## config.mk

```make
export PLATFORM = asap7
export DESIGN_NAME = hazard_ctrl_flat
export DESIGN_NICKNAME = d
export VERILOG_FILES = /design/src/rtl/hazard_ctrl_if.sv /design/src/rtl/hazard_ctrl.sv /design/src/flat_wrapper.sv
export SDC_FILE = /design/constraint.sdc
export NUM_CORES = 1
export LEC_CHECK = 0
export BUFFER_PORTS_ARGS = -buffer_cell BUFx2_ASAP7_75t_R
export CAP_MARGIN = 20
export CORE_ASPECT_RATIO = 0.6
export CORE_MARGIN = 1
export CORE_UTILIZATION = 25
export CORNER = BC
export DETAILED_ROUTE_END_ITERATION = 10
export SYNTH_ARGS = -nofsm -noshare
export SYNTH_HDL_FRONTEND = slang
export SYNTH_SLANG_ARGS = --single-unit
```

## constraint.sdc

```tcl
# times in ps, capacitances in fF
create_clock -name clk -period 330 [get_ports clk]
set_clock_uncertainty 20 [all_clocks]
set_input_delay 16.5 -clock clk [delete_from_list [all_inputs] [get_ports clk]]
set_output_delay 16.5 -clock clk [all_outputs]
set_load 2 [all_outputs]
```

## src/rtl/hazard_ctrl_if.sv

```systemverilog
// Hazard-control bundle: pipeline status into the sequencer, stage controls and
// performance counters back out.
interface hazard_ctrl_if #(
  parameter int RW    = 4,
  parameter int CNT_W = 16
);
  logic [RW-1:0]    id_src1;
  logic [RW-1:0]    id_src2;
  logic             id_use_src2;
  logic [RW-1:0]    idex_rdest;
  logic             idex_rf_wen;
  logic             idex_mem2reg;
  logic             ex_redirect;
  logic             mem_stall;
  logic             pc_hold;
  logic             pc_redirect;
  logic             ifid_hold;
  logic             ifid_flush;
  logic             idex_hold;
  logic             idex_bubble;
  logic [CNT_W-1:0] stall_cnt;
  logic [CNT_W-1:0] flush_cnt;

  modport master (
    output id_src1, id_src2, id_use_src2, idex_rdest, idex_rf_wen, idex_mem2reg,
           ex_redirect, mem_stall,
    input  pc_hold, pc_redirect, ifid_hold, ifid_flush, idex_hold, idex_bubble,
           stall_cnt, flush_cnt
  );

  modport slave (
    input  id_src1, id_src2, id_use_src2, idex_rdest, idex_rf_wen, idex_mem2reg,
           ex_redirect, mem_stall,
    output pc_hold, pc_redirect, ifid_hold, ifid_flush, idex_hold, idex_bubble,
           stall_cnt, flush_cnt
  );
endinterface

```

## src/rtl/hazard_ctrl.sv

```systemverilog
// Pipeline sequencer for the 5-stage core: load-use stalls, EX redirects with
// optional extra flush cycles, data-memory freezes, and saturating perf counters.
module hazard_ctrl #(
  parameter int RW          = 4,
  parameter int EXTRA_FLUSH = 0,
  parameter int CNT_W       = 16
) (
  input logic          clk,
  input logic          rst,
  hazard_ctrl_if.slave hif
);
  typedef enum logic {RUN, FLUSH} state_e;

  localparam logic [CNT_W-1:0] CNT_MAX = '1;
  localparam logic [2:0]       EF      = 3'(EXTRA_FLUSH);

  state_e           state_q, state_d;
  logic [2:0]       fc_q, fc_d;
  logic [CNT_W-1:0] stall_q, stall_d;
  logic [CNT_W-1:0] flush_q, flush_d;

  logic [RW-1:0] rdest, src1, src2;
  logic          load_use;
  logic          pc_hold, pc_redirect, ifid_hold, ifid_flush, idex_hold, idex_bubble;

  assign rdest = hif.idex_rdest;
  assign src1  = hif.id_src1;
  assign src2  = hif.id_src2;

  // No register is hard-wired to zero, so r0 takes part in the compare as well.
  assign load_use = hif.idex_mem2reg & hif.idex_rf_wen &
                    ((rdest == src1) | (hif.id_use_src2 & (rdest == src2)));

  always_comb begin
    state_d     = state_q;
    fc_d        = fc_q;
    stall_d     = stall_q;
    flush_d     = flush_q;
    pc_hold     = 1'b0;
    pc_redirect = 1'b0;
    ifid_hold   = 1'b0;
    ifid_flush  = 1'b0;
    idex_hold   = 1'b0;
    idex_bubble = 1'b0;
    if (rst) begin
      pc_hold     = 1'b1;
      ifid_flush  = 1'b1;
      idex_bubble = 1'b1;
    end else if (hif.mem_stall) begin
      // Whole pipe frozen; a pending redirect stays visible in the held EX stage.
      pc_hold   = 1'b1;
      ifid_hold = 1'b1;
      idex_hold = 1'b1;
      if (stall_q != CNT_MAX) stall_d = stall_q + 1'b1;
    end else if (state_q == FLUSH) begin
      ifid_flush  = 1'b1;
      idex_bubble = 1'b1;
      fc_d        = fc_q - 3'd1;
      if (fc_q == 3'd1) state_d = RUN;
    end else if (hif.ex_redirect) begin
      pc_redirect = 1'b1;
      ifid_flush  = 1'b1;
      idex_bubble = 1'b1;
      if (flush_q != CNT_MAX) flush_d = flush_q + 1'b1;
      if (EF != 3'd0) begin
        state_d = FLUSH;
        fc_d    = EF;
      end
    end else if (load_use) begin
      pc_hold     = 1'b1;
      ifid_hold   = 1'b1;
      idex_bubble = 1'b1;
      if (stall_q != CNT_MAX) stall_d = stall_q + 1'b1;
    end
  end

  always_ff @(posedge clk or posedge rst) begin
    if (rst) begin
      state_q <= RUN;
      fc_q    <= 3'd0;
      stall_q <= '0;
      flush_q <= '0;
    end else begin
      state_q <= state_d;
      fc_q    <= fc_d;
      stall_q <= stall_d;
      flush_q <= flush_d;
    end
  end

  assign hif.pc_hold     = pc_hold;
  assign hif.pc_redirect = pc_redirect;
  assign hif.ifid_hold   = ifid_hold;
  assign hif.ifid_flush  = ifid_flush;
  assign hif.idex_hold   = idex_hold;
  assign hif.idex_bubble = idex_bubble;
  assign hif.stall_cnt   = stall_q;
  assign hif.flush_cnt   = flush_q;
endmodule
```

## src/flat_wrapper.sv

```systemverilog
// flat-port wrapper written by rule: the top's interface ports become plain ports
module hazard_ctrl_flat 
#(
  parameter int RW          = 4,
  parameter int EXTRA_FLUSH = 0,
  parameter int CNT_W       = 16
)
  (clk, rst, hif_id_src1, hif_id_src2, hif_id_use_src2, hif_idex_rdest, hif_idex_rf_wen, hif_idex_mem2reg, hif_ex_redirect, hif_mem_stall, hif_pc_hold, hif_pc_redirect, hif_ifid_hold, hif_ifid_flush, hif_idex_hold, hif_idex_bubble, hif_stall_cnt, hif_flush_cnt);
  hazard_ctrl_if #(.RW(RW), .CNT_W(CNT_W)) hif_i ();
  input logic clk;
  input logic rst;
  input wire logic [$bits(hif_i.id_src1)-1:0] hif_id_src1;
  input wire logic [$bits(hif_i.id_src2)-1:0] hif_id_src2;
  input wire logic [$bits(hif_i.id_use_src2)-1:0] hif_id_use_src2;
  input wire logic [$bits(hif_i.idex_rdest)-1:0] hif_idex_rdest;
  input wire logic [$bits(hif_i.idex_rf_wen)-1:0] hif_idex_rf_wen;
  input wire logic [$bits(hif_i.idex_mem2reg)-1:0] hif_idex_mem2reg;
  input wire logic [$bits(hif_i.ex_redirect)-1:0] hif_ex_redirect;
  input wire logic [$bits(hif_i.mem_stall)-1:0] hif_mem_stall;
  output wire logic [$bits(hif_i.pc_hold)-1:0] hif_pc_hold;
  output wire logic [$bits(hif_i.pc_redirect)-1:0] hif_pc_redirect;
  output wire logic [$bits(hif_i.ifid_hold)-1:0] hif_ifid_hold;
  output wire logic [$bits(hif_i.ifid_flush)-1:0] hif_ifid_flush;
  output wire logic [$bits(hif_i.idex_hold)-1:0] hif_idex_hold;
  output wire logic [$bits(hif_i.idex_bubble)-1:0] hif_idex_bubble;
  output wire logic [$bits(hif_i.stall_cnt)-1:0] hif_stall_cnt;
  output wire logic [$bits(hif_i.flush_cnt)-1:0] hif_flush_cnt;
  assign hif_i.id_src1 = hif_id_src1;
  assign hif_i.id_src2 = hif_id_src2;
  assign hif_i.id_use_src2 = hif_id_use_src2;
  assign hif_i.idex_rdest = hif_idex_rdest;
  assign hif_i.idex_rf_wen = hif_idex_rf_wen;
  assign hif_i.idex_mem2reg = hif_idex_mem2reg;
  assign hif_i.ex_redirect = hif_ex_redirect;
  assign hif_i.mem_stall = hif_mem_stall;
  assign hif_pc_hold = hif_i.pc_hold;
  assign hif_pc_redirect = hif_i.pc_redirect;
  assign hif_ifid_hold = hif_i.ifid_hold;
  assign hif_ifid_flush = hif_i.ifid_flush;
  assign hif_idex_hold = hif_i.idex_hold;
  assign hif_idex_bubble = hif_i.idex_bubble;
  assign hif_stall_cnt = hif_i.stall_cnt;
  assign hif_flush_cnt = hif_i.flush_cnt;
  hazard_ctrl #(.RW(RW), .EXTRA_FLUSH(EXTRA_FLUSH), .CNT_W(CNT_W)) u_core (.clk(clk), .rst(rst), .hif(hif_i));
endmodule
```

## asap7_excerpts/config.mk

```make
# Excerpt of asap7/config.mk
# The design's config.mk overrides what is set with ?=.
export DONT_USE_CELLS          = *x1p*_ASAP7* *xp*_ASAP7*
export DONT_USE_CELLS          += SDF* ICG*
export IO_PLACER_H             ?= M4
export IO_PLACER_V             ?= M5
export PLACE_DENSITY ?= 0.60
export MIN_ROUTING_LAYER       ?= M2
export MIN_CLK_ROUTING_LAYER   ?= M4
export MAX_ROUTING_LAYER       ?= M7
```

## asap7_excerpts/tech.lef

```lef
# Excerpt of asap7/lef/asap7_tech_1x_201209.lef
LAYER M1
  TYPE ROUTING ;
  DIRECTION VERTICAL ;
  PITCH 0.036 ;
  WIDTH 0.018 ;
END M1
LAYER M2
  TYPE ROUTING ;
  DIRECTION HORIZONTAL ;
  WIDTH 0.018 ;
  PITCH 0.045 0.036 ;
END M2
LAYER M3
  TYPE ROUTING ;
  DIRECTION VERTICAL ;
  PITCH 0.036 ;
  WIDTH 0.018 ;
END M3
LAYER M4
  TYPE ROUTING ;
  DIRECTION HORIZONTAL ;
  PITCH 0.048 ;
  WIDTH 0.024 ;
END M4
LAYER M5
  TYPE ROUTING ;
  DIRECTION VERTICAL ;
  PITCH 0.048 ;
  WIDTH 0.024 ;
END M5
LAYER M6
  TYPE ROUTING ;
  DIRECTION HORIZONTAL ;
  PITCH 0.064 ;
  WIDTH 0.032 ;
END M6
LAYER M7
  TYPE ROUTING ;
  DIRECTION VERTICAL ;
  PITCH 0.064 ;
  WIDTH 0.032 ;
  TYPE ROUTING ;
  DIRECTION VERTICAL ;
END M7
# Excerpt of asap7/lef/asap7sc7p5t_28_R_1x_220121a.lef
SITE asap7sc7p5t
  CLASS CORE ;
  SIZE 0.054 BY 0.270 ;
END asap7sc7p5t
```

## asap7_excerpts/setRC.tcl

```tcl
# Excerpt of asap7/setRC.tcl
# kohm/um and fF/um, for estimates until the routed wires are extracted.
set_layer_rc -layer M2 -resistance 4.62311E-02 -capacitance 1.84542E-01
set_layer_rc -layer M3 -resistance 3.63251E-02 -capacitance 1.53955E-01
set_layer_rc -layer M4 -resistance 2.03083E-02 -capacitance 1.89434E-01
set_layer_rc -layer M5 -resistance 1.93005E-02 -capacitance 1.71593E-01
set_layer_rc -layer M6 -resistance 1.18619E-02 -capacitance 1.76146E-01
set_layer_rc -layer M7 -resistance 1.25311E-02 -capacitance 1.47030E-01
set_wire_rc -signal -resistance 3.23151E-02 -capacitance 1.73323E-01
set_wire_rc -clock -resistance 5.13971E-02 -capacitance 1.44549E-01
```

## asap7_excerpts/cells.lib

```liberty
/* An excerpt, not the whole library; the values are those that the flow read. It holds, for a
   selection of cell families, the type with the most total area after synthesis (run 1). It also
   covers part of the worst setup path after layout (run 1). Delay tables are given for some arcs of
   that path. The other tables are samples, cut to their first index points. Units and nominal
   conditions, the same in each file, are given once. Other cells, attributes and tables are
   omitted. */
/* asap7/lib/NLDM/asap7sc7p5t_INVBUF_RVT_FF_nldm_220122.lib.gz */
library (asap7sc7p5t_INVBUF_RVT_FF_nldm_211120) {
  delay_model : table_lookup;
  capacitive_load_unit (1,ff);
  leakage_power_unit : "1pW";
  time_unit : "1ps";
  voltage_unit : "1V";
  input_threshold_pct_fall : 50;
  input_threshold_pct_rise : 50;
  nom_temperature : 0;
  nom_voltage : 0.77;
  output_threshold_pct_fall : 50;
  output_threshold_pct_rise : 50;
  slew_lower_threshold_pct_fall : 10;
  slew_lower_threshold_pct_rise : 10;
  slew_upper_threshold_pct_fall : 90;
  slew_upper_threshold_pct_rise : 90;
  operating_conditions (PVT_0P77V_0C) {
    process : 1;
    temperature : 0;
    voltage : 0.77;
  }
  cell (INVx1_ASAP7_75t_R) {
    area : 0.04374;
    leakage_power () {
      value : 32.6162;
    }
    pin (Y) {
      direction : output;
      function : "!A";
    }
    pin (A) {
      direction : input;
      capacitance : 0.683716;
    }
  }
}
/* asap7/lib/NLDM/asap7sc7p5t_SIMPLE_RVT_FF_nldm_211120.lib.gz */
library (asap7sc7p5t_SIMPLE_RVT_FF_nldm_250407) {
  lu_table_template (delay_template_7x7) {
    variable_1 : input_net_transition;
    variable_2 : total_output_net_capacitance;
  }
  power_lut_template (power_template_7x7) {
    variable_1 : input_transition_time;
    variable_2 : total_output_net_capacitance;
  }
  cell (NAND2x2_ASAP7_75t_R) {
    area : 0.1458;
    pin (Y) {
      direction : output;
      function : "(!A) + (!B)";
      timing () {
        related_pin : "A";
        timing_sense : negative_unate;
        timing_type : combinational;
        cell_rise (delay_template_7x7) {
          index_1 ("5, 10, 20, 40, 80, 160, 320");
          index_2 ("1.44, 2.88, 5.76, 11.52, 23.04, 46.08, 92.16");
          values ( \
            "7.70223, 9.71987, 13.6363, 21.3366, 36.6264, 67.135, 128.084", \
            "9.34862, 11.3785, 15.3199, 23.0438, 38.3531, 68.8662, 129.848", \
            "12.2252, 14.6549, 18.7669, 26.515, 41.8539, 72.3806, 133.367", \
            "16.3774, 19.5022, 24.8643, 33.517, 48.88, 79.4439, 140.475", \
            "22.4811, 26.5498, 33.5988, 44.9362, 62.9085, 93.5507, 154.657", \
            "31.7285, 37.1278, 46.3945, 61.2255, 84.9883, 121.485, 183.076", \
            "46.8582, 53.7978, 65.5195, 85.1937, 116.415, 164.683, 238.864" \
          );
        }
      }
    }
    pin (A) {
      direction : input;
      capacitance : 2.09909;
    }
    pin (B) {
      direction : input;
      capacitance : 2.22176;
    }
  }
  cell (OR4x2_ASAP7_75t_R) {
    area : 0.11664;
    pin (Y) {
      direction : output;
      function : "(A) + (B) + (C) + (D)";
      timing () {
        related_pin : "C";
        timing_sense : positive_unate;
        timing_type : combinational;
        cell_fall (delay_template_7x7) {
          index_1 ("5, 10, 20, 40, 80, 160, 320");
          index_2 ("1.44, 2.88, 5.76, 11.52, 23.04, 46.08, 92.16");
          values ( \
            "31.1404, 34.4198, 39.6615, 48.251, 63.0678, 90.5529, 144.235", \
            "32.0426, 35.3186, 40.5636, 49.1541, 63.989, 91.433, 145.147", \
            "33.772, 37.0467, 42.2917, 50.8846, 65.7045, 93.1941, 146.891", \
            "37.1491, 40.4303, 45.6838, 54.2735, 69.1358, 96.5985, 150.297", \
            "42.4906, 45.891, 51.3268, 60.1022, 75.159, 102.717, 156.422", \
            "51.7701, 55.3121, 60.8943, 69.8834, 85.1029, 112.961, 166.775", \
            "67.8466, 71.6508, 77.6112, 86.9934, 102.537, 130.508, 184.479" \
          );
        }
      }
    }
    pin (A) {
      direction : input;
      capacitance : 0.656953;
    }
    pin (B) {
      direction : input;
      capacitance : 0.61397;
    }
    pin (C) {
      direction : input;
      capacitance : 0.611683;
    }
    pin (D) {
      direction : input;
      capacitance : 0.629715;
    }
  }
  cell (XNOR2x2_ASAP7_75t_R) {
    area : 0.16038;
    cell_leakage_power : 154.365;
    leakage_power () {
      value : 154.365;
    }
    pin (Y) {
      direction : output;
      function : "(A * B) + (!A * !B)";
      internal_power () {
        related_pin : "B";
        rise_power (power_template_7x7) {
          index_1 ("5, 10, 20");
          index_2 ("1.44, 2.88, 5.76");
          values ( \
            "1.28126, 1.30148, 1.31864", \
            "1.26902, 1.28803, 1.30624", \
            "1.2616, 1.28099, 1.29937" \
          );
        }
      }
    }
    pin (A) {
      direction : input;
      capacitance : 1.08224;
    }
    pin (B) {
      direction : input;
      capacitance : 1.01434;
    }
  }
}
/* asap7/lib/NLDM/asap7sc7p5t_SEQ_RVT_FF_nldm_220123.lib */
library (asap7sc7p5t_SEQ_RVT_FF_nldm_220123) {
  lu_table_template (delay_template_7x7) {
    variable_1 : input_net_transition;
    variable_2 : total_output_net_capacitance;
  }
  power_lut_template (passive_power_template_7x1) {
    variable_1 : input_transition_time;
  }
  cell (DFFASRHQNx1_ASAP7_75t_R) {
    area : 0.37908;
    leakage_power () {
      value : 190.671;
    }
    pin (QN) {
      direction : output;
      function : "IQN";
      timing () {
        related_pin : "CLK";
        timing_sense : non_unate;
        timing_type : rising_edge;
        cell_fall (delay_template_7x7) {
          index_1 ("5, 10, 20, 40, 80, 160, 320");
          index_2 ("0.72, 1.44, 2.88, 5.76, 11.52, 23.04, 46.08");
          values ( \
            "36.5224, 40.4407, 46.7566, 56.3899, 71.9257, 99.6584, 153.253", \
            "38.0546, 41.9779, 48.2945, 57.9249, 73.4601, 101.169, 154.744", \
            "40.8568, 44.7739, 51.0991, 60.73, 76.2625, 103.966, 157.508", \
            "45.0069, 48.9207, 55.2367, 64.8754, 80.4174, 108.155, 161.747", \
            "50.5199, 54.4289, 60.7485, 70.3828, 85.9414, 113.695, 167.257", \
            "57.7569, 61.6462, 67.9493, 77.5765, 93.1119, 120.851, 174.49", \
            "66.8251, 70.6945, 76.9778, 86.5942, 102.135, 129.85, 183.41" \
          );
        }
      }
    }
    pin (CLK) {
      direction : input;
      capacitance : 0.503152;
      internal_power () {
        when : "(!D * !RESETN * !SETN * !QN)";
        rise_power (passive_power_template_7x1) {
          index_1 ("5, 10, 20");
          values ( \
            "0.3345, 0.32966, 0.324972" \
          );
        }
      }
    }
    pin (D) {
      direction : input;
      capacitance : 0.623429;
    }
    pin (RESETN) {
      direction : input;
      capacitance : 0.802909;
    }
    pin (SETN) {
      direction : input;
      capacitance : 1.16446;
    }
    ff (IQN,IQNN) {
      clear : "!SETN";
      clocked_on : "CLK";
      next_state : "!D";
      preset : "!RESETN";
    }
  }
}
```

# ---- Cells and area after synthesis (run 1), for the excerpt's cell types
# cell_type n total_area_um2
set synth_cell_usage {}
lappend synth_cell_usage {DFFASRHQNx1 36 13.647}
lappend synth_cell_usage {XNOR2x2 21 3.368}
lappend synth_cell_usage {INVx1 41 1.793}
lappend synth_cell_usage {OR4x2 3 0.350}
lappend synth_cell_usage {NAND2x2 1 0.146}
lappend synth_cell_usage {{other types (22)} 89 9.564}
lappend synth_cell_usage {total 191 28.868}

# ---- Worst setup path after layout (run 1), arc by arc
# Extracted parasitics: loads include the wires, and delays are computed at the effective capacitance, not at the whole load.
dict set report layout_launch {
  path_type {register to register}
  launch_clock_arrival_ps 40.4
}
# cell_type pins edges input_wire_delay_ps in_slew_ps fanout output_load_fF arc_delay_ps
set layout_path_arcs {}
lappend layout_path_arcs {DFFASRHQNx1 {CLK -> QN} {rise -> fall} 0.0 16.6 6 5.04 57.0}
lappend layout_path_arcs {OR5x1 {B -> Y} {fall -> fall} 0.8 39.5 3 2.76 42.5}
lappend layout_path_arcs {OR3x2 {C -> Y} {fall -> fall} 0.2 22.9 7 5.62 34.4}
lappend layout_path_arcs {OR4x2 {C -> Y} {fall -> fall} 1.1 22.2 1 2.08 35.5}
lappend layout_path_arcs {NAND2x2 {A -> Y} {fall -> rise} 0.2 13.9 12 10.21 21.9}
lappend layout_path_arcs {OR5x1 {E -> Y} {rise -> rise} 2.1 38.9 1 1.09 24.8}
lappend layout_path_arcs {XNOR2x2 {B -> Y} {rise -> rise} 0.1 10.7 1 0.67 20.7}
dict set report layout_capture {
  t_arrival_ps 281.7
  t_required_ps 338.2
  path_slack_ps 56.5
}

==> impl_metrics.toml, run 1 <==
[grt]
grt_start_max_net_pins = 21
overflow = 0
grt_util_all_layers_pct = 4.23
grt_pass1_wl_um = 887
grt_pass1_vias = 1830

[sta]
fmax_mhz = 3660
setup_tns_ps = 0
tightest_slew_ps = 50.9
final_max_slew_viol_count = 0
min_period_over_period_pct = 82.9
grt_setup_unrepaired = "false"
whs_ps = 3.15
timing.slew.headroom_pct = 84.1
setup_viol = 0
layout_setup_ws_ps = 56.5
report.final.hold_viol_count = 0
period_minus_slack_ps = 274

[layout]
finish.instance_area_um2 = 37.2
fillers = 570
area_growth_pct = 28.9
fin_nets = 310
antenna_cells = 0
layout-drive-gt1-share_pct = 38.4
stdcell_count = 352

[clock_tree]
clk_pin_slew_ps = 17
h-tree-depth = 2
clock-sinks = 36
cts_buffers = 5
clockBufferDepth = 2
post-cts-setup-buffers = 0
clk_latency_ps = 41
cts_tree = "built"
clockRootBuffer = "BUFx4"

[synthesis]
ys_seq_elements = 36
ys_warn_count = 1
mappedNetlistArea_um2 = 28.9
seq_area_frac_synth_pct = 47.3
synth_area_leaders = "DFFASRHQNx1, XNOR2x2, INVx1, XNOR2x1, OR4x1"
yosysTopAreaCell = "DFFASRHQNx1"
syn_inst = 191
yosysUniqueCellTypes = 27
synthMostInstantiatedCell = "INVx1"
yosysTopAreaCellShare_pct = 47.3
synthArstFlopShare_pct = 100
synth.avg_cell_area_um2 = 0.151
ys_top_cells_by_count = "INVx1, DFFASRHQNx1, XNOR2x2, XNOR2x1, NOR2x1"
ys.flop_type = "DFFASRHQNx1"

[placement]
dp_hpwl_um = 453
dp.cells = 341
numPortBuffers = 56
gp_congestion = 0.529
dpl_worst_slack_ps = 61.6
placedInstanceArea_um2 = 36.1

[setup_path]
cp_top_family = "simple AND/OR/NAND/NOR gates"
worst_path_largest_cell_delay_ps = 57
startpoint_type = "flip-flop"
crit_slowest_cell = "DFFASRHQNx1"
critPathKind = "reg -> reg"
endpoint_kind = "flip-flop"
worstPathArrival_ps = 282
critical_path_buf_inv_count = 0
path_max_fanout = 12
path_cells = "OR5x1, OR3x2, OR4x2, NAND2x2, OR5x1, XNOR2x2"
cp_common_cell = "OR5x1"
required_ps = 338

[power]
p_int_mw = 0.361
seq_power_share_pct = 43.0
leakagePower_nw = 20.9
ir_drop_mv = 2.53
combPwrFrac_pct = 35.2
switching_share_pct = 35.2
netSwitchingPower_mw = 0.196
power_density_mw_per_mm2 = 15000
p_clk_share_pct = 21.7

[floorplanning]
core_um2 = 112
die_h_um = 10.3
dieWidth_um = 15.9
pin_count = 57
rows = 30
start_util_pct = 25.8
dieArea_um2 = 164

[hold_path]
hold_class = "in -> reg"

[drt]
remaining_drc_errors = 0
drt_iter0_markers = 41
ant_nets = 0
drtPass1Iterations = 3
drt_wl_total_um = 553
vias = 1973
vias_per_cell = 5.61
post_drt_wl_per_cell_um = 1.57

[job]
cap_violations = 0

[outcome]
outcome = "complete, no violations"
-- layout by cell type (no fill, tap or decap), types with 2 or more instances in the layout --
cell,n
BUFx2,59
INVx1,41
DFFASRHQNx1,36
TIEHIx1,36
XNOR2x2,21
XNOR2x1,10
NOR2x1,9
OR4x1,8
OR3x1,7
AND3x1,6
AND2x2,6
OR5x1,5
NAND2x1,5
OAI21x1,5
AND4x1,5
BUFx4,5
OR3x2,4
AOI21x1,4
OR4x2,3
AND3x2,3
OA21x2,3
AO21x1,2
BUFx8,2
BUFx3,2
-- repair_timing --
item | in CTS | in global routing
resized for setup | 0 | 0
hold buffers | 3 | 0
endpoints found under the hold margin | 39 | 0
-- worst register-to-register path, stage by stage (launching register included) --
cell and delay (ps):
DFFASRHQNx1 57, OR5x1 43, OR3x2 35, OR4x2 37
NAND2x2 22, OR5x1 27, XNOR2x2 21
-- power by group through the flow --
stage	logic (mW)	clock network [mW]	registers, mW
final	0.196	0.121	0.240
after floorplan	0.146	0	0.239
after CTS	0.199	0.124	0.240
after global placement	0.196	0	0.243
after detailed placement	0.197	0	0.244
after global routing	0.206	0.129	0.243
-- cells by family (layout without fill, tap and decap cells) --
kind of cell           after synthesis  count (layout)  share of synthesized area, %
AO/OA/AOI/OAI                       15              15                          5.71
AND/OR/NAND/NOR                     63              63                          21.2
buffers and inverters               44             110                          7.37
flip-flops                          36              36                          47.3
XOR/XNOR                            32              32                          18.3
other                                1              36                         0.152
-- flip-flops by register name, indices dropped and copies added, names as in the netlist --
register and cells:
u_core.hif.flush_cnt 16, u_core.hif.stall_cnt 16, u_core.fc_q 3, u_core.state_q 1
-- path summary, 6_finish.rpt --
| kind | slack, ps | depth (start not counted) | start | end |
|---|---|---|---|---|
| setup / recovery | 56 | 6 | u_core.hif.flush_cnt[1] | u_core.hif.flush_cnt[4] |
| hold / removal | 3 | 4 | hif_mem_stall | u_core.fc_q[0] |
| setup reg to reg | 56 | 6 | u_core.hif.flush_cnt[1] | u_core.hif.flush_cnt[4] |
| hold reg to reg | 21 | 1 | u_core.hif.stall_cnt[15] | u_core.hif.stall_cnt[15] |
| max in group asynchronous | 265 | 5 | rst | u_core.hif.flush_cnt[4] |
| min in group asynchronous | 6 | 5 | rst | u_core.hif.stall_cnt[14] |
-- layer usage --
metal	GRT usage (%)	wire, um	vias up
M5	1.25	15	0
M6	0	0	0
M4	3.13	77	27
M7	0	0	-
M2	10.7	248	1070
M3	6.15	211	112
M1	-	-	764
-- through the flow --
stage                     total power [mW]  utilization, %
after floorplan                      0.385               -
after global placement               0.439            32.2
final                                0.557            33.2
after detailed placement             0.441            32.2
after CTS                            0.562            33.2
after global routing                 0.579            33.2
-- area by class of cell --
class,instances,area [um^2],area share (%)
tap,60,1.75,4.70
inverter,41,1.79,4.82
tie,36,1.57,4.23
sequential,36,13.6,36.7
timing repair buffer,61,4.48,12.0
multi-input combinational,110,13.0,35.1
clock buffer,7,0.860,2.31
clock inverter,1,0.0729,0.196
Power figures use the tool's default switching activity.
==> inputs of run 2 (changes only) <==
==> constraint.sdc (replaced) <==
# times in ps, capacitances in fF
create_clock -name clk -period 229 [get_ports clk]
set_clock_uncertainty 20 [all_clocks]
set_input_delay 11.45 -clock clk [delete_from_list [all_inputs] [get_ports clk]]
set_output_delay 11.45 -clock clk [all_outputs]
set_load 2 [all_outputs]
==> run 2 against run 1 <==
Via count up 11%. Clock power up 40%. Largest cell class unchanged. Sequential power up 33%. The run now ends with setup timing unresolved. First-iteration DRC count up 51%. Setup slack worse by 65 ps.
==> impl_metrics.toml, run 2 (synthesized netlist as in run 1, its figures left out) <==
[sta]
setup_viol = 18
report.final.hold_viol_count = 0
layout_setup_ws_ps = -8.89
min_period_over_period_pct = 104
period_minus_slack_ps = 238
fmax_mhz = 4200
timing.slew.headroom_pct = 83.8
final_max_slew_viol_count = 0
tightest_slew_ps = 51.7
grt_setup_unrepaired = "true"

[power]
combPwrFrac_pct = 45.0
switching_share_pct = 33.9
p_clk_share_pct = 19.1
p_int_mw = 0.588
ir_drop_mv = 3.72
leakagePower_nw = 25.6
power_density_mw_per_mm2 = 21600
seq_power_share_pct = 35.9
power_mw = 0.890
netSwitchingPower_mw = 0.301

[floorplanning]
dieWidth_um = 15.9
dieArea_um2 = 164
core_um2 = 112
start_util_pct = 25.8
pin_count = 57
die_h_um = 10.3
rows = 30

[drt]
drtPass1Iterations = 3
drt_wl_total_um = 627
vias = 2187
vias_per_cell = 5.55
ant_nets = 0
post_drt_wl_per_cell_um = 1.59
wl_m2_um = 280
drt_iter0_markers = 62
m4WireLength_um = 68
m3_length_um = 263
remaining_drc_errors = 0

[clock_tree]
cts_tree = "built"
h-tree-depth = 2
clockBufferDepth = 2
clk_latency_ps = 42
cts_buffers = 5
clk_pin_slew_ps = 16
clockRootBuffer = "BUFx4"
clock-sinks = 36

[outcome]
outcome = "complete, but fails checks"
violations = "setup timing"

[layout]
final_cell_mix = "BUFx2, INVx1, BUFx3"
fillers = 569
multi_input_area_um2 = 13.5
fin_nets = 353
area.sequential_um2 = 13.6
antenna_cells = 0
layout-drive-gt1-share_pct = 46.7
stdcell_count = 394
final_common_cell = "BUFx2"
area_growth_pct = 42.8

[grt]
grt_util_all_layers_pct = 4.96
grt_pass1_vias = 2171
overflow = 0
grt_pass1_wl_um = 1040
grt_start_max_net_pins = 22

[setup_path]
path_max_fanout = 6
r2r_slack_ps = -9
required_ps = 237
startpoint_type = "flip-flop"
worstPathArrival_ps = 246
endpoint_kind = "flip-flop"
critPathKind = "reg -> reg"

[placement]
dp_hpwl_um = 483
dpl_worst_slack_ps = -17.9
dp.cells = 370
numPortBuffers = 56
gp_congestion = 0.549

[job]
cap_violations = 0

[hold_path]
hold_class = "in -> reg"
## run 2: changes by cell type in the layout (fill, tap and decap cells not counted)
cell | before | now
NAND2x1 | 5 | 4
BUFx6f | 0 | 1
INVx2 | 0 | 1
BUFx2 | 59 | 62
AND2x4 | 0 | 1
INVx3 | 1 | 0
AND3x4 | 0 | 1
INVx1 | 41 | 40
BUFx3 | 2 | 39
NAND2x2 | 1 | 3
AND2x2 | 6 | 5
## run 2: final timing paths
kind                                               start                       end  depth (start not counted)
worst max register to register   u_core.hif.flush_cnt[4]  u_core.hif.flush_cnt[14]                          6
min in group asynchronous                            rst  u_core.hif.stall_cnt[13]                          7
worst min register to register  u_core.hif.stall_cnt[15]  u_core.hif.stall_cnt[15]                          1
max in group asynchronous                            rst   u_core.hif.flush_cnt[7]                          7
worst min-delay path                       hif_mem_stall            u_core.state_q                          5
worst max-delay path             u_core.hif.flush_cnt[4]  u_core.hif.flush_cnt[14]                          6
## run 2: metrics by stage
stage	instance area [um^2]	utilization, %	hold slack, ps	setup TNS, ps
2_1_floorplan	30.4	-	2.88	-295
3_3_place_gp	38.6	34.5	19.7	-126
3_5_place_dp	38.6	34.5	20.0	-158
4_1_cts	40.6	36.3	3.01	-80.9
5_1_grt	41.2	36.8	3.19	-153
6_report	41.2	36.8	4.44	-76.3
## run 2: repair_timing
| action | CTS | global route |
|---|---|---|
| resized for setup | 2 | 4 |
| endpoints found under the setup margin | 20 | 21 |
| hold buffers | 6 | 0 |
| pin swaps | 13 | 4 |
| setup buffers | 4 | 5 |
| endpoints found under the hold margin | 39 | 0 |
| cloned | 2 | 0 |
## run 2: final cells by class
class	instances	share of cell area, %
Sequential cell	36	33.1
Multi-Input combinational cell	112	32.8
Timing Repair Buffer	102	19.6
Inverter	41	4.38
Tap cell	60	4.24
Tie cell	36	3.82
Clock buffer	7	2.09
## run 2: routing by layer
layer	vias to the layer above	part of all wire, %	GRT usage, %
M1	851	-	-
M2	1203	45	12.1
M3	103	42	8.29
M4	30	11	2.86
M5	0	2.4	1.28
M6	0	0	0
M7	-	0	0
## run 2: power by group through the flow
stage / logic, mW / registers (mW) / clock network, mW
floorplan: 0.211 / 0.344 / 0
global placement: 0.367 / 0.328 / 0
detailed placement: 0.370 / 0.329 / 0
CTS: 0.385 / 0.322 / 0.175
global route: 0.421 / 0.324 / 0.184
finish: 0.400 / 0.320 / 0.170
## run 2: critical path: stages (launching register included)
cell and delay [ps]:
DFFASRHQNx1 44, OR5x1 40, OR3x2 27, BUFx3 17
OR4x1 28, OR3x1 25, XNOR2x2 22
==> inputs of run 3 (changes only) <==
--- a/config.mk
+++ b/config.mk
@@ -9,7 +9,7 @@
 export CAP_MARGIN = 20
 export CORE_ASPECT_RATIO = 0.6
 export CORE_MARGIN = 1
-export CORE_UTILIZATION = 25
+export CORE_UTILIZATION = 35
 export CORNER = BC
 export DETAILED_ROUTE_END_ITERATION = 10
 export SYNTH_ARGS = -nofsm -noshare
==> run 3 against run 2 <==
The run still ends with setup timing unresolved. Via count is 0.59% lower. Maximum frequency is 0.27% higher. Combinational power is 2% lower. Clock-buffer cell count stayed put. Total power is 1.0% lower. Cell area is 1.1% lower. Sequential power hardly changed.
==> impl_metrics.toml, run 3 (synthesized netlist as in run 1, its figures left out) <==
[outcome]
outcome = "complete, but fails checks"
violations = "setup timing"

[floorplanning]
dieWidth_um = 13.7
pin_count = 57
core_um2 = 78.7
start_util_pct = 36.7
die_h_um = 9.03
rows = 25
dieArea_um2 = 124

[setup_path]
cp_common_cell = "OR5x1"
worstPathArrival_ps = 246
endpoint_kind = "flip-flop"
crit_slowest_cell = "DFFASRHQNx1"
path_cells = "OR5x1, OR3x2, OR4x2, NAND2x2, OR5x1, XNOR2x2"
startpoint_type = "flip-flop"
worst_path_largest_cell_delay_ps = 45
required_ps = 238
path_max_fanout = 5
critical_path_buf_inv_count = 0
r2r_slack_ps = -8
cp_top_family = "simple AND/OR/NAND/NOR gates"
critPathKind = "reg -> reg"

[drt]
ant_nets = 0
post_drt_wl_per_cell_um = 1.56
vias = 2174
remaining_drc_errors = 0
vias_per_cell = 5.68
drt_wl_total_um = 597
drt_iter0_markers = 23
drtPass1Iterations = 4

[power]
leakagePower_nw = 25.7
power_mw = 0.881
power_density_mw_per_mm2 = 21600
ir_drop_mv = 4.49

[grt]
grt_pass1_vias = 2124
overflow = 0
grt_pass1_wl_um = 991
grt_util_all_layers_pct = 6.26
grt_start_max_net_pins = 26

[layout]
antenna_cells = 0
final_cell_mix = "BUFx2, INVx1, BUFx3, DFFASRHQNx1, TIEHIx1"
layout-drive-gt1-share_pct = 46.2
area_growth_pct = 41.2
stdcell_count = 383
final_util_pct = 51.8
fin_nets = 351
final_common_cell = "BUFx2"
finish.instance_area_um2 = 40.8

[clock_tree]
clk_pin_slew_ps = 16
cts_tree = "built"
h-tree-depth = 2
clockBufferDepth = 2
clk_latency_ps = 42
clockRootBuffer = "BUFx4"
cts_buffers = 5
clock-sinks = 36

[sta]
report.final.hold_viol_count = 0
tightest_slew_ps = 58.4
whs_ps = 1.39
period_minus_slack_ps = 237
min_period_over_period_pct = 104
final_max_slew_viol_count = 0
timing.slew.headroom_pct = 81.7
setup_viol = 15
fmax_mhz = 4210
grt_setup_unrepaired = "true"
layout_setup_ws_ps = -8.25
setup_tns_ps = -64.6

[hold_path]
hold_class = "in -> reg"

[placement]
dpl_worst_slack_ps = -11.3
placedInstanceArea_um2 = 38.4
dp_hpwl_um = 479
numPortBuffers = 56
dp.cells = 361
gp_congestion = 0.544

[job]
cap_violations = 0
[run 3: worst paths after layout]
check	from	end	cells past startpoint
min in group asynchronous	rst	u_core.hif.stall_cnt[14]	5
min reg2reg	u_core.hif.stall_cnt[15]	u_core.hif.stall_cnt[15]	1
min	rst	u_core.state_q	5
max in group asynchronous	rst	u_core.hif.flush_cnt[6]	6
max reg2reg	u_core.hif.flush_cnt[4]	u_core.hif.flush_cnt[10]	6
max	u_core.hif.flush_cnt[4]	u_core.hif.flush_cnt[10]	6
[run 3: what timing repair did]
item / in CTS / in global routing
setup buffers: 5 / 2
hold buffers: 5 / 0
pin swaps: 13 / 10
hold endpoints to repair: 39 / 0
gates cloned: 2 / 0
resized for setup: 5 / 1
endpoints found under the setup margin: 27 / 21
[run 3: layout make-up]
type	instances	area, um^2
Multi-Input combinational cell	112	13.4
Tie cell	36	1.57
Fill cell	438	38.0
Clock buffer	7	0.816
Inverter	41	1.81
Clock inverter	1	0.0729
Sequential cell	36	13.6
Tap cell	50	1.46
Timing Repair Buffer	100	8.03
[run 3: power by group]
part           switching, mW  leakage [nW]  internal, mW
logic                  0.184          20.7         0.206
clock network         0.0815         0.701        0.0895
registers             0.0350          4.25         0.284
[run 3: tightest hold or removal path: stages]
cell and delay (ps):
BUFx2 10, BUFx2 14, NOR2x1 9, AND4x1 23, NOR2x1 7
[run 3: routing by layer]
| layer | global-route usage [%] | wire, um | up-vias |
|---|---|---|---|
| M3 | 11.0 | 251 | 119 |
| M5 | 1.85 | 22 | 0 |
| M2 | 15.2 | 269 | 1175 |
| M7 | 0 | 0 | - |
| M1 | - | - | 848 |
| M6 | 0 | 0 | 0 |
| M4 | 2.56 | 53 | 32 |
